**config.mk**
```make
export PLATFORM = ihp-sg13g2
export DESIGN_NAME = depacketizer_ta
export DESIGN_NICKNAME = d
export VERILOG_FILES = /design/src/rtl/noc_flit_pkg.sv /design/src/rtl/flit_out_reg.sv /design/src/rtl/depacketizer_ta.sv
export SDC_FILE = /design/constraint.sdc
export NUM_CORES = 1
export LEC_CHECK = 0
export ABC_AREA = 1
export BUFFER_PORTS_ARGS = -buffer_cell sg13g2_buf_4
export CAP_MARGIN = 15
export CORE_MARGIN = 20
export CORE_UTILIZATION = 44
export CTS_BUF_LIST = sg13g2_buf_16
export CTS_CLUSTER_DIAMETER = 30
export CTS_CLUSTER_SIZE = 6
export DETAILED_ROUTE_END_ITERATION = 8
export GPL_TIMING_DRIVEN = 0
export PLACE_DENSITY_LB_ADDON = 0.1
export SLEW_MARGIN = 20
export SYNTH_ARGS = -nofsm -noshare
export SYNTH_HDL_FRONTEND = slang
export SYNTH_HIERARCHICAL = 1
export SYNTH_SLANG_ARGS = --single-unit
```
**constraint.sdc**
```tcl
create_clock -name clk -period 2.6 [get_ports clk]
set_input_delay 0.39 -clock clk [delete_from_list [all_inputs] [get_ports clk]]
set_output_delay 0.39 -clock clk [all_outputs]
set_load 0.01 [all_outputs]
```
**src/rtl/noc_flit_pkg.sv**
```systemverilog
// Shared flit header layout, packet length helper and depacketizer FSM states.
// Latency: none (package of constants, types and a constant function).
// Backpressure: not applicable.
package noc_flit_pkg;

  // Header bits are counted down from the flit MSB: FW-1 valid, FW-2 head, FW-3 tail.
  localparam int VALID_OFS = 1;
  localparam int HEAD_OFS  = 2;
  localparam int TAIL_OFS  = 3;
  localparam int HDR_BITS  = 3;

  typedef enum logic [1:0] {
    IDLE    = 2'd0,
    COLLECT = 2'd1,
    DISCARD = 2'd2
  } fsm_state_t;

  // Flits needed for a payload of p bits: the head carries fw-3-v-a bits,
  // every further flit carries fw-3 bits.
  function automatic int num_flits(input int p, input int fw, input int a, input int v);
    int hc;
    int bw;
    int rest;
    hc   = fw - HDR_BITS - v - a;
    bw   = fw - HDR_BITS;
    rest = p - hc;
    if (rest <= 0) begin
      return 1;
    end
    return 1 + (rest + bw - 1) / bw;
  endfunction

endpackage

```
**src/rtl/flit_out_reg.sv**
```systemverilog
// Single-entry valid/ready output register for reassembled packets.
// Latency: load to out_vld is 1 cycle.
// Backpressure: load_rdy = !out_vld || out_rdy, so a drain and a reload can share a cycle.
module flit_out_reg #(
  parameter int W = 8
) (
  input  logic         clk,
  input  logic         rst,
  input  logic         load_vld,
  input  logic [W-1:0] load_dat,
  output logic         load_rdy,
  output logic         out_vld,
  output logic [W-1:0] out_dat,
  input  logic         out_rdy
);

  assign load_rdy = !out_vld || out_rdy;

  // Hold while stalled; otherwise take the new word or fall empty when consumed.
  always_ff @(posedge clk) begin
    if (rst) begin
      out_vld <= 1'b0;
      out_dat <= '0;
    end else if (load_rdy) begin
      out_vld <= load_vld;
      if (load_vld) begin
        out_dat <= load_dat;
      end
    end
  end

endmodule

```
**src/rtl/depacketizer_ta.sv**
```systemverilog
// Reassembles NoC flits into {vc, tag, data}; drops malformed/misrouted packets and counts them.
// Latency: tail flit accepted to valid_out high is 1 cycle.
// Backpressure: flit_ready_out follows the output register (!valid_out || ready_in).
module depacketizer_ta
  import noc_flit_pkg::*;
#(
  parameter int ADDRESS_WIDTH    = 4,
  parameter int VC_ADDRESS_WIDTH = 1,
  parameter int WIDTH_DATA       = 12,
  parameter int WIDTH_TAG        = 8,
  parameter int FLIT_WIDTH       = 36,
  parameter int MY_ADDRESS       = 0
) (
  input  logic                        clk,
  input  logic                        rst,
  input  logic [FLIT_WIDTH-1:0]       flit_in,
  input  logic                        flit_valid_in,
  output logic                        flit_ready_out,
  output logic [WIDTH_DATA-1:0]       data_out,
  output logic [WIDTH_TAG-1:0]        tag_out,
  output logic [VC_ADDRESS_WIDTH-1:0] vc_out,
  output logic                        valid_out,
  input  logic                        ready_in,
  output logic [7:0]                  err_count
);

  localparam int FW    = FLIT_WIDTH;
  localparam int A     = ADDRESS_WIDTH;
  localparam int V     = VC_ADDRESS_WIDTH;
  localparam int P     = WIDTH_DATA + WIDTH_TAG;
  localparam int BW    = FW - HDR_BITS;
  localparam int HC    = BW - V - A;
  localparam int NF    = num_flits(P, FW, A, V);
  localparam int ASM_W = HC + (NF - 1) * BW;
  localparam int CNT_W = $clog2(NF + 1);
  localparam int OUT_W = V + P;
  localparam logic [CNT_W-1:0] LAST = CNT_W'(NF - 1);

  if (HC < 1) begin : g_hc_check
    $error("depacketizer_ta: head flit has no payload bits (HC=%0d)", HC);
  end

  // Flit fields
  logic          f_valid;
  logic          f_head;
  logic          f_tail;
  logic [V-1:0]  f_vc;
  logic [A-1:0]  f_dst;
  logic [HC-1:0] f_hchunk;
  logic [BW-1:0] f_bchunk;

  assign f_valid  = flit_in[FW-VALID_OFS];
  assign f_head   = flit_in[FW-HEAD_OFS];
  assign f_tail   = flit_in[FW-TAIL_OFS];
  assign f_vc     = flit_in[BW-1 -: V];
  assign f_dst    = flit_in[BW-V-1 -: A];
  assign f_hchunk = flit_in[HC-1:0];
  assign f_bchunk = flit_in[BW-1:0];

  fsm_state_t       state_q, state_d;
  logic [CNT_W-1:0] cnt_q, cnt_d;
  logic [ASM_W-1:0] buf_q, buf_d;
  logic [V-1:0]     vc_q, vc_d;
  logic [7:0]       err_q, err_d;

  logic             accept;
  logic             take_head;
  logic [1:0]       err_add;
  logic             done;
  logic [P-1:0]     done_payload;
  logic [ASM_W-1:0] merged;
  logic [ASM_W-1:0] fresh;
  logic [8:0]       err_sum;
  logic             load_rdy;
  logic [OUT_W-1:0] out_dat;

  assign flit_ready_out = load_rdy;
  assign accept = flit_valid_in && flit_ready_out && f_valid;

  // Next-state decode: one flit per cycle against the current packet context.
  always_comb begin
    state_d      = state_q;
    cnt_d        = cnt_q;
    buf_d        = buf_q;
    vc_d         = vc_q;
    err_add      = 2'd0;
    done         = 1'b0;
    done_payload = '0;
    take_head    = 1'b0;

    // Buffer with the current body chunk dropped into slot cnt.
    merged = buf_q;
    for (int i = 1; i < NF; i++) begin
      if (cnt_q == CNT_W'(i)) begin
        merged[HC+(i-1)*BW +: BW] = f_bchunk;
      end
    end
    fresh = '0;
    fresh[HC-1:0] = f_hchunk;

    if (accept) begin
      case (state_q)
        IDLE: begin
          if (f_head) begin
            take_head = 1'b1;
          end else begin
            err_add = 2'd1;
          end
        end
        COLLECT: begin
          if (f_head) begin
            // New head aborts the partial packet and is then handled as a fresh start.
            err_add   = 2'd1;
            take_head = 1'b1;
          end else if (f_tail) begin
            if (cnt_q == LAST) begin
              done         = 1'b1;
              done_payload = merged[P-1:0];
            end else begin
              err_add = 2'd1;
            end
            state_d = IDLE;
          end else if (cnt_q >= LAST) begin
            err_add = 2'd1;
            state_d = DISCARD;
          end else begin
            buf_d = merged;
            cnt_d = cnt_q + 1'b1;
          end
        end
        DISCARD: begin
          if (f_head) begin
            take_head = 1'b1;
          end else if (f_tail) begin
            state_d = IDLE;
          end
        end
        default: state_d = IDLE;
      endcase

      if (take_head) begin
        if (f_dst != A'(MY_ADDRESS)) begin
          err_add = err_add + 2'd1;
          // A misrouted single-flit packet is already over; nothing left to swallow.
          state_d = f_tail ? IDLE : DISCARD;
        end else begin
          vc_d  = f_vc;
          buf_d = fresh;
          cnt_d = CNT_W'(1);
          if (!f_tail) begin
            state_d = COLLECT;
          end else begin
            state_d = IDLE;
            if (NF == 1) begin
              done         = 1'b1;
              done_payload = fresh[P-1:0];
            end else begin
              err_add = err_add + 2'd1;
            end
          end
        end
      end
    end
  end

  assign err_sum = {1'b0, err_q} + 9'(err_add);
  assign err_d   = err_sum[8] ? 8'hFF : err_sum[7:0];

  // Packet context and saturating error counter.
  always_ff @(posedge clk) begin
    if (rst) begin
      state_q <= IDLE;
      cnt_q   <= '0;
      buf_q   <= '0;
      vc_q    <= '0;
      err_q   <= '0;
    end else begin
      state_q <= state_d;
      cnt_q   <= cnt_d;
      buf_q   <= buf_d;
      vc_q    <= vc_d;
      err_q   <= err_d;
    end
  end

  assign err_count = err_q;

  flit_out_reg #(.W(OUT_W)) u_out (
    .clk      (clk),
    .rst      (rst),
    .load_vld (done),
    .load_dat ({vc_d, done_payload}),
    .load_rdy (load_rdy),
    .out_vld  (valid_out),
    .out_dat  (out_dat),
    .out_rdy  (ready_in)
  );

  assign data_out = out_dat[WIDTH_DATA-1:0];
  assign tag_out  = out_dat[P-1:WIDTH_DATA];
  assign vc_out   = out_dat[OUT_W-1:P];

endmodule

```
==> results of run 1 <==
power breakdown:
group	switching, mW	total [mW]	internal [mW]
clock	0.235	0.740	0.505
sequential	0.00237	1.14	1.13
combinational	0.0481	0.0902	0.0421
total	0.286	1.97	1.68
synth_stat cells (5+ instances only):
| library cell | instances | area [sq um] |
|---|---|---|
| inv_1 | 57 | 310 |
| dfrbpq_1 | 54 | 2650 |
| nor2_1 | 30 | 218 |
| nand2b_2 | 19 | 276 |
| nand2_2 | 11 | 120 |
| a21oi_1 | 31 | 281 |
| a22oi_1 | 21 | 228 |
| nand2b_1 | 5 | 45.4 |
| o21ai_1 | 23 | 209 |
| nand3_1 | 26 | 236 |
| nor2b_1 | 22 | 200 |
| buf_1 | 17 | 123 |
| nand2_1 | 37 | 269 |
sequential cells by signal (all words and copies together), names as in the netlist:
signal and flops:
u_out/out_dat 21, buf_q 20, err_count 8, state_q 2
cnt_q 1, u_out/out_vld 1, vc_q 1
path summary, 6_finish.rpt:
path	from	to	slack, ns
hold reg to reg	buf_q[8]	buf_q[8]	0.29
setup / recovery	ready_in	err_count[5]	0.56
setup reg to reg	u_out/out_vld	err_count[5]	0.69
hold / removal	buf_q[8]	buf_q[8]	0.29
per-layer routing:
metal,vias to the layer above,global-route usage [%]
Metal5,-,0
Metal2,1142,16.8
Metal3,44,9.93
Metal4,0,0
Metal1,1472,-
cell usage in the layout (no fill, tap or decap), types with 4 or more instances in the layout:
cell type / synthesis / final
a21oi_1: 31 / 31
a22oi_1: 21 / 21
buf_1: 17 / 38
buf_16: 0 / 9
buf_4: 0 / 62
dfrbpq_1: 54 / 54
inv_1: 57 / 59
nand2_1: 37 / 37
nand2_2: 11 / 11
nand2b_1: 5 / 5
nand2b_2: 19 / 19
nand3_1: 26 / 26
nor2_1: 30 / 30
nor2_2: 4 / 4
nor2b_1: 22 / 22
o21ai_1: 23 / 23
tiehi: 2 / 54
final cells by class:
class / instances / share of cell area [%]
clock buffers: 9 / 5.62
clock inverters: 2 / 0.150
multi-input cells: 236 / 30.7
repair buffers: 83 / 14.5
flip-flops and latches: 54 / 36.4
plain buffers: 22 / 2.72
inverters: 60 / 4.57
tie cells: 54 / 5.39
worst reg2reg max path, stage delays in order, from the launching register on:
cell	delay [ns]
dfrbpq_1	0.18
nand2_2	0.08
buf_2	0.11
buf_1	0.15
nand3_1	0.11
buf_2	0.13
inv_2	0.05
nand3_1	0.11
xnor2_1	0.15
nand2_2	0.07
nand2_2	0.05
nand3_1	0.14
nor3_2	0.09
nand3_1	0.23
a21oi_1	0.11
cells by family after synthesis:
group                  count (synthesis)
flip-flops                            54
buffers and inverters                 82
AO/OA/AOI/OAI                         77
XOR/XNOR                               3
AND/OR/NAND/NOR                      156
other                                  2
through the flow:
stage | utilization (%) | hold WS [ns] | power, mW
final | 62.2 | 0.286 | 1.97
after global routing | 62.2 | 0.304 | 2.02
after CTS | 62.2 | 0.287 | 1.98
after detailed placement | 58.6 | 0.279 | 1.23
after global placement | 57.3 | 0.276 | 1.23
after floorplan | - | 0.267 | 1.19
==> results.py, run 1 <==
metrics = {
    "status": {
        "status": "finished clean",
    },
    "floorplanning": {
        "fp.dieH_um": 151,
        "rows": 28,
        "dieArea_sq_um": 22800,
        "start_util_pct": 46.4,
        "taps": 0,
        "pin_count": 71,
        "core_sq_um": 11700,
        "die_w_um": 151,
    },
    "clocking": {
        "cts_hold_buf": 0,
        "clk_pin_slew_worst_paths_ns": 0.02,
        "clk_latency_ns": 0.16,
        "cts_made_buffers": 9,
        "cts_tree": "done",
        "cts.repair.resized": 0,
        "h-tree-depth": 3,
        "cts_sinks": 54,
        "cts_max_path_buffers": 2,
        "cts_setup_buffers": 0,
        "clockRootBuffer": "buf_16",
    },
    "setup_path": {
        "max_stage_delay_ns": 0.23,
        "reg2reg_depth": 14,
        "end_kind": "register",
        "cpMostUsedCell": "nand3_1",
        "cp.depth": 16,
        "critPathArrivalTime_ns": 2.08,
        "path_cells": "buf_4, inv_1, nand2_2, buf_2, buf_1, nand3_1, buf_2, inv_2, nand3_1, xnor2_1, nand2_2, nand2_2, nand3_1, nor3_2, nand3_1, a21oi_1",
        "path_buf_inv": 6,
        "start_kind": "input pin",
        "critPathKind": "input pin to register",
        "required_ns": 2.63,
        "cp_top_family": "simple AND/OR/NAND/NOR gates",
        "cp_slowest_cell": "nand3_1",
        "crit_fanout": 8,
    },
    "synthesis": {
        "netlist_area_sq_um": 5420,
        "synth_compound_area_share_pct": 13.8,
        "yosys.cell_types.count": 22,
        "yosys.area_share.simple_pct": 26.6,
        "synth-seq-cells": 54,
        "synth_xor_area_share_pct": 0.804,
        "ys.flop_type": "dfrbpq_1",
        "muxShareOfSynthArea_pct": 0,
        "syn_avg_cell_area_sq_um": 14.5,
        "synth_comb_area_leader": "simple AND/OR/NAND/NOR gates",
        "ys_seq_area_share_pct": 48.8,
        "syn_inst": 374,
        "synth_warnings": 4,
    },
    "timing": {
        "timing.setup.tns_ns": 0,
        "rsz0062_at_grt": "no",
        "fin_crit_ns": 2.04,
        "worst_slack_ns": 0.555,
        "fmax_mhz": 489,
        "fin_crit_sh_pct": 78.6,
        "hold_viol": 0,
        "drv_slew": 0,
        "skew_ns": 0.00265,
        "tightest_slew_ns": 0.242,
        "slew_headroom_pct": 90.3,
        "fanout_violations": 0,
        "setup_viol": 0,
    },
    "cells_and_area": {
        "drive_above_1_share_pct": 22.3,
        "diodes": 0,
        "fillers": 632,
        "multi_input_area_sq_um": 2230,
        "nets": 560,
        "final_area_sq_um": 7270,
        "regArea_sq_um": 2650,
        "final_cells": 520,
        "syn_to_final_growth_pct": 34.1,
    },
    "hold_path": {
        "worstHoldPathCells": 2,
        "hold_path_class": "register to register",
    },
    "placement": {
        "pre_cts_ws_ns": 0.365,
        "routabilityCongestion": 0.514,
        "hpwl_mm": 8.33,
        "io_buffer_count": 62,
        "dp.cells": 509,
        "dpl_cell_area_sq_um": 6850,
    },
    "routing": {
        "drt_iter0_drc": 216,
        "ant_nets": 0,
        "dr.pass1.iters": 5,
        "wl_metal3_mm": 4.35,
        "routed_wl_mm": 10.2,
        "viasPerCell": 5.11,
        "wl_metal4_um": 193,
        "wl_metal2_mm": 5.66,
        "top_layer": "Metal4",
        "route.detailed.drc": 0,
        "avgRoutedWirePerCell_um": 19.6,
        "num_vias": 2658,
    },
    "run": {
        "drv_cap": 0,
    },
    "grt": {
        "grt_overflow": 0,
        "antenna_found_initial": 0,
        "grt_pass1_wl_mm": 16.4,
        "track_usage_pct": 6.49,
        "grt_max_degree": 9,
        "grt_pass1_vias": 2789,
    },
    "pwr": {
        "p_leak_nw": 321,
        "power_density_nw_per_um2": 271,
        "ir_drop_v": 0.00660,
    },
}
Note: power is estimated with default switching activity, not from simulation.
==> inputs of run 2 (changes only) <==
Settings changed: ABC_AREA 1 to 0.
Clock period 2.6 ns to 1.8 ns, I/O delays scaled along.
==> results.py, run 2 <==
metrics = {
    "setup_path": {
        "critPathKind": "input pin to register",
        "reg2reg_depth": 12,
        "rrSetupSlack_ns": 0.16,
        "cp-endpoint": "u_out/out_dat[3]",
        "start_kind": "input pin",
        "critPathArrivalTime_ns": 1.74,
        "startpoint": "flit_in[29]",
        "end_kind": "register",
        "r2r_end": "u_out/out_dat[3]",
        "required_ns": 1.84,
        "r2r-start": "state_q[0]",
        "crit_fanout": 8,
    },
    "clocking": {
        "cts_tree": "done",
        "clk_latency_ns": 0.16,
        "cts_hold_buf": 0,
        "cts_made_buffers": 9,
        "clockRootBuffer": "buf_16",
        "cts_max_path_buffers": 2,
        "h-tree-depth": 3,
        "cts_sinks": 54,
        "clk_pin_slew_worst_paths_ns": 0.02,
    },
    "synthesis": {
        "muxShareOfSynthArea_pct": 7.59,
        "synth_warnings": 4,
        "synth-seq-cells": 54,
        "syn_avg_cell_area_sq_um": 16.3,
        "synth_compound_area_share_pct": 11.8,
        "synth_comb_area_leader": "simple AND/OR/NAND/NOR gates",
        "yosys.cell_types.count": 33,
        "synth_top_area_share_pct": 47.9,
        "ys.flop_type": "dfrbpq_1",
        "netlist_area_sq_um": 5520,
        "yosys.area_share.simple_pct": 24.3,
        "ys_seq_area_share_pct": 47.9,
        "synth.most_common_cell": "dfrbpq_1",
        "syn_inst": 338,
        "synth_xor_area_share_pct": 0,
        "synth_top_area_cell": "dfrbpq_1",
        "yosys-top-cells-area": "dfrbpq_1 (48%), mux2_1 (7.2%), nor2b_1 (7.2%)",
        "synth_common_cells": "dfrbpq_1 (54), nand2_1 (48), nor2b_1 (44), a21oi_1 (32), nor2_1 (31)",
    },
    "floorplanning": {
        "core_sq_um": 11800,
        "start_util_pct": 46.7,
        "dieArea_sq_um": 23100,
        "taps": 0,
        "rows": 28,
        "die_w_um": 152,
        "pin_count": 71,
        "fp.dieH_um": 152,
    },
    "status": {
        "status": "finished clean",
    },
    "pwr": {
        "power_density_nw_per_um2": 385,
        "ir_drop_v": 0.0214,
        "p_leak_nw": 327,
    },
    "timing": {
        "slew_headroom_pct": 89.9,
        "worst_slack_ns": 0.105,
        "rsz0062_at_grt": "no",
        "skew_ns": 0.00258,
        "drv_slew": 0,
        "fin_crit_sh_pct": 94.2,
        "timing.hold.ws_ns": 0.284,
        "fin_crit_ns": 1.70,
        "hold_viol": 0,
        "setup_viol": 0,
        "timing.setup.tns_ns": 0,
        "fmax_mhz": 590,
        "tightest_slew_ns": 0.252,
        "fanout_violations": 0,
    },
    "grt": {
        "grt_pass1_wl_mm": 17.9,
        "grt_overflow": 0,
        "grt_max_degree": 9,
        "grt_pass1_vias": 2815,
        "antenna_found_initial": 0,
        "track_usage_pct": 6.77,
    },
    "run": {
        "drv_cap": 0,
    },
    "cells_and_area": {
        "diodes": 0,
        "nets": 523,
        "largest-register": "u_out/out_dat",
        "final_cells": 483,
        "largest_register_ffs": 21,
        "drive_above_1_share_pct": 19.5,
        "syn_to_final_growth_pct": 33.6,
        "final_common_cell": "buf_4",
        "final_cell_mix": "buf_4 (65), dfrbpq_1 (54), tiehi (54), nand2_1 (48), nor2b_1 (44)",
    },
    "placement": {
        "pre_cts_ws_ns": -0.373,
        "routabilityCongestion": 0.526,
        "hpwl_mm": 8.92,
        "dp.cells": 471,
        "io_buffer_count": 61,
    },
    "routing": {
        "drt_iter0_drc": 113,
        "routed_wl_mm": 11.1,
        "avgRoutedWirePerCell_um": 22.9,
        "viasPerCell": 5.42,
        "num_vias": 2620,
        "route.detailed.drc": 0,
        "dr.pass1.iters": 4,
        "ant_nets": 0,
    },
    "hold_path": {
        "hold_path_class": "input pin to register",
    },
}
## run 2: cell count changes in the layout (fill, tap and decap cells not counted), moves of 11 or more
cell,delta
inv_1,-48
nand3_1,-23
mux2_1,+22
nor2b_1,+22
o21ai_1,-21
nand2b_2,-18
nand2_1,+11
nand2_2,-11
## run 2: through the flow
step / total power [mW] / utilization [%] / instance area (sq um)
floorplan: 1.71 / - / 5900
global placement: 1.77 / 57.3 / 6790
global route: 2.91 / 62.3 / 7380
detailed placement: 1.77 / 58.6 / 6930
CTS: 2.85 / 62.2 / 7360
finish: 2.84 / 62.3 / 7380
## run 2: metal layers
metal | GRT usage (%) | wire length, um | part of all wire, %
Metal2 | 17.6 | 6090 | 55
Metal4 | 0 | 95 | 0.86
Metal5 | 0 | 0 | 0
Metal3 | 10.3 | 4890 | 44
## run 2: worst min path at each step
stage	startpoint	to	slack, ns	cells past startpoint
final	flit_in[6]	buf_q[6]	0.28	3
after global routing	flit_in[3]	buf_q[3]	0.28	3
after CTS	flit_in[0]	buf_q[0]	0.27	3
after detailed placement	buf_q[1]	buf_q[1]	0.29	2
after global placement	buf_q[9]	buf_q[9]	0.29	2
after floorplan	buf_q[0]	buf_q[0]	0.28	2
## run 2: cell families after synthesis
family          Yosys count
mux                      23
buf+inv                  38
other cells               2
simple gates            158
flops                    54
compound gates           63
## run 2: area by class of cell
| class | instances | area [sq um] |
|---|---|---|
| Buffer | 28 | 390 |
| Clock buffer | 9 | 408 |
| Clock inverter | 2 | 10.9 |
| Fill cell | 621 | 4460 |
| Inverter | 10 | 56.2 |
| Multi-Input combinational cell | 244 | 2430 |
| Sequential cell | 54 | 2650 |
| Tie cell | 54 | 392 |
| Timing Repair Buffer | 82 | 1050 |
## run 2: worst max-delay path: stages
cell	delay [ns]
buf_4	0.06
nor4_2	0.16
and4_1	0.19
buf_2	0.10
buf_4	0.11
buf_2	0.13
nor2_1	0.06
nor2_1	0.07
and2_1	0.12
buf_8	0.09
buf_16	0.07
buf_2	0.13
mux2_1	0.18
## run 2: what timing repair did
item / CTS / global route
setup buffers: 1 / 0
endpoints found under the setup margin: 16 / 16
gates resized for setup: 2 / 3
pin swaps: 1 / 0
## run 2: report_power, final
| part | internal, mW | switching, mW | total [mW] |
|---|---|---|---|
| sequential | 1.63 | 0.00270 | 1.64 |
| clock | 0.730 | 0.345 | 1.08 |
| combinational | 0.0577 | 0.0694 | 0.127 |
| total | 2.42 | 0.417 | 2.84 |
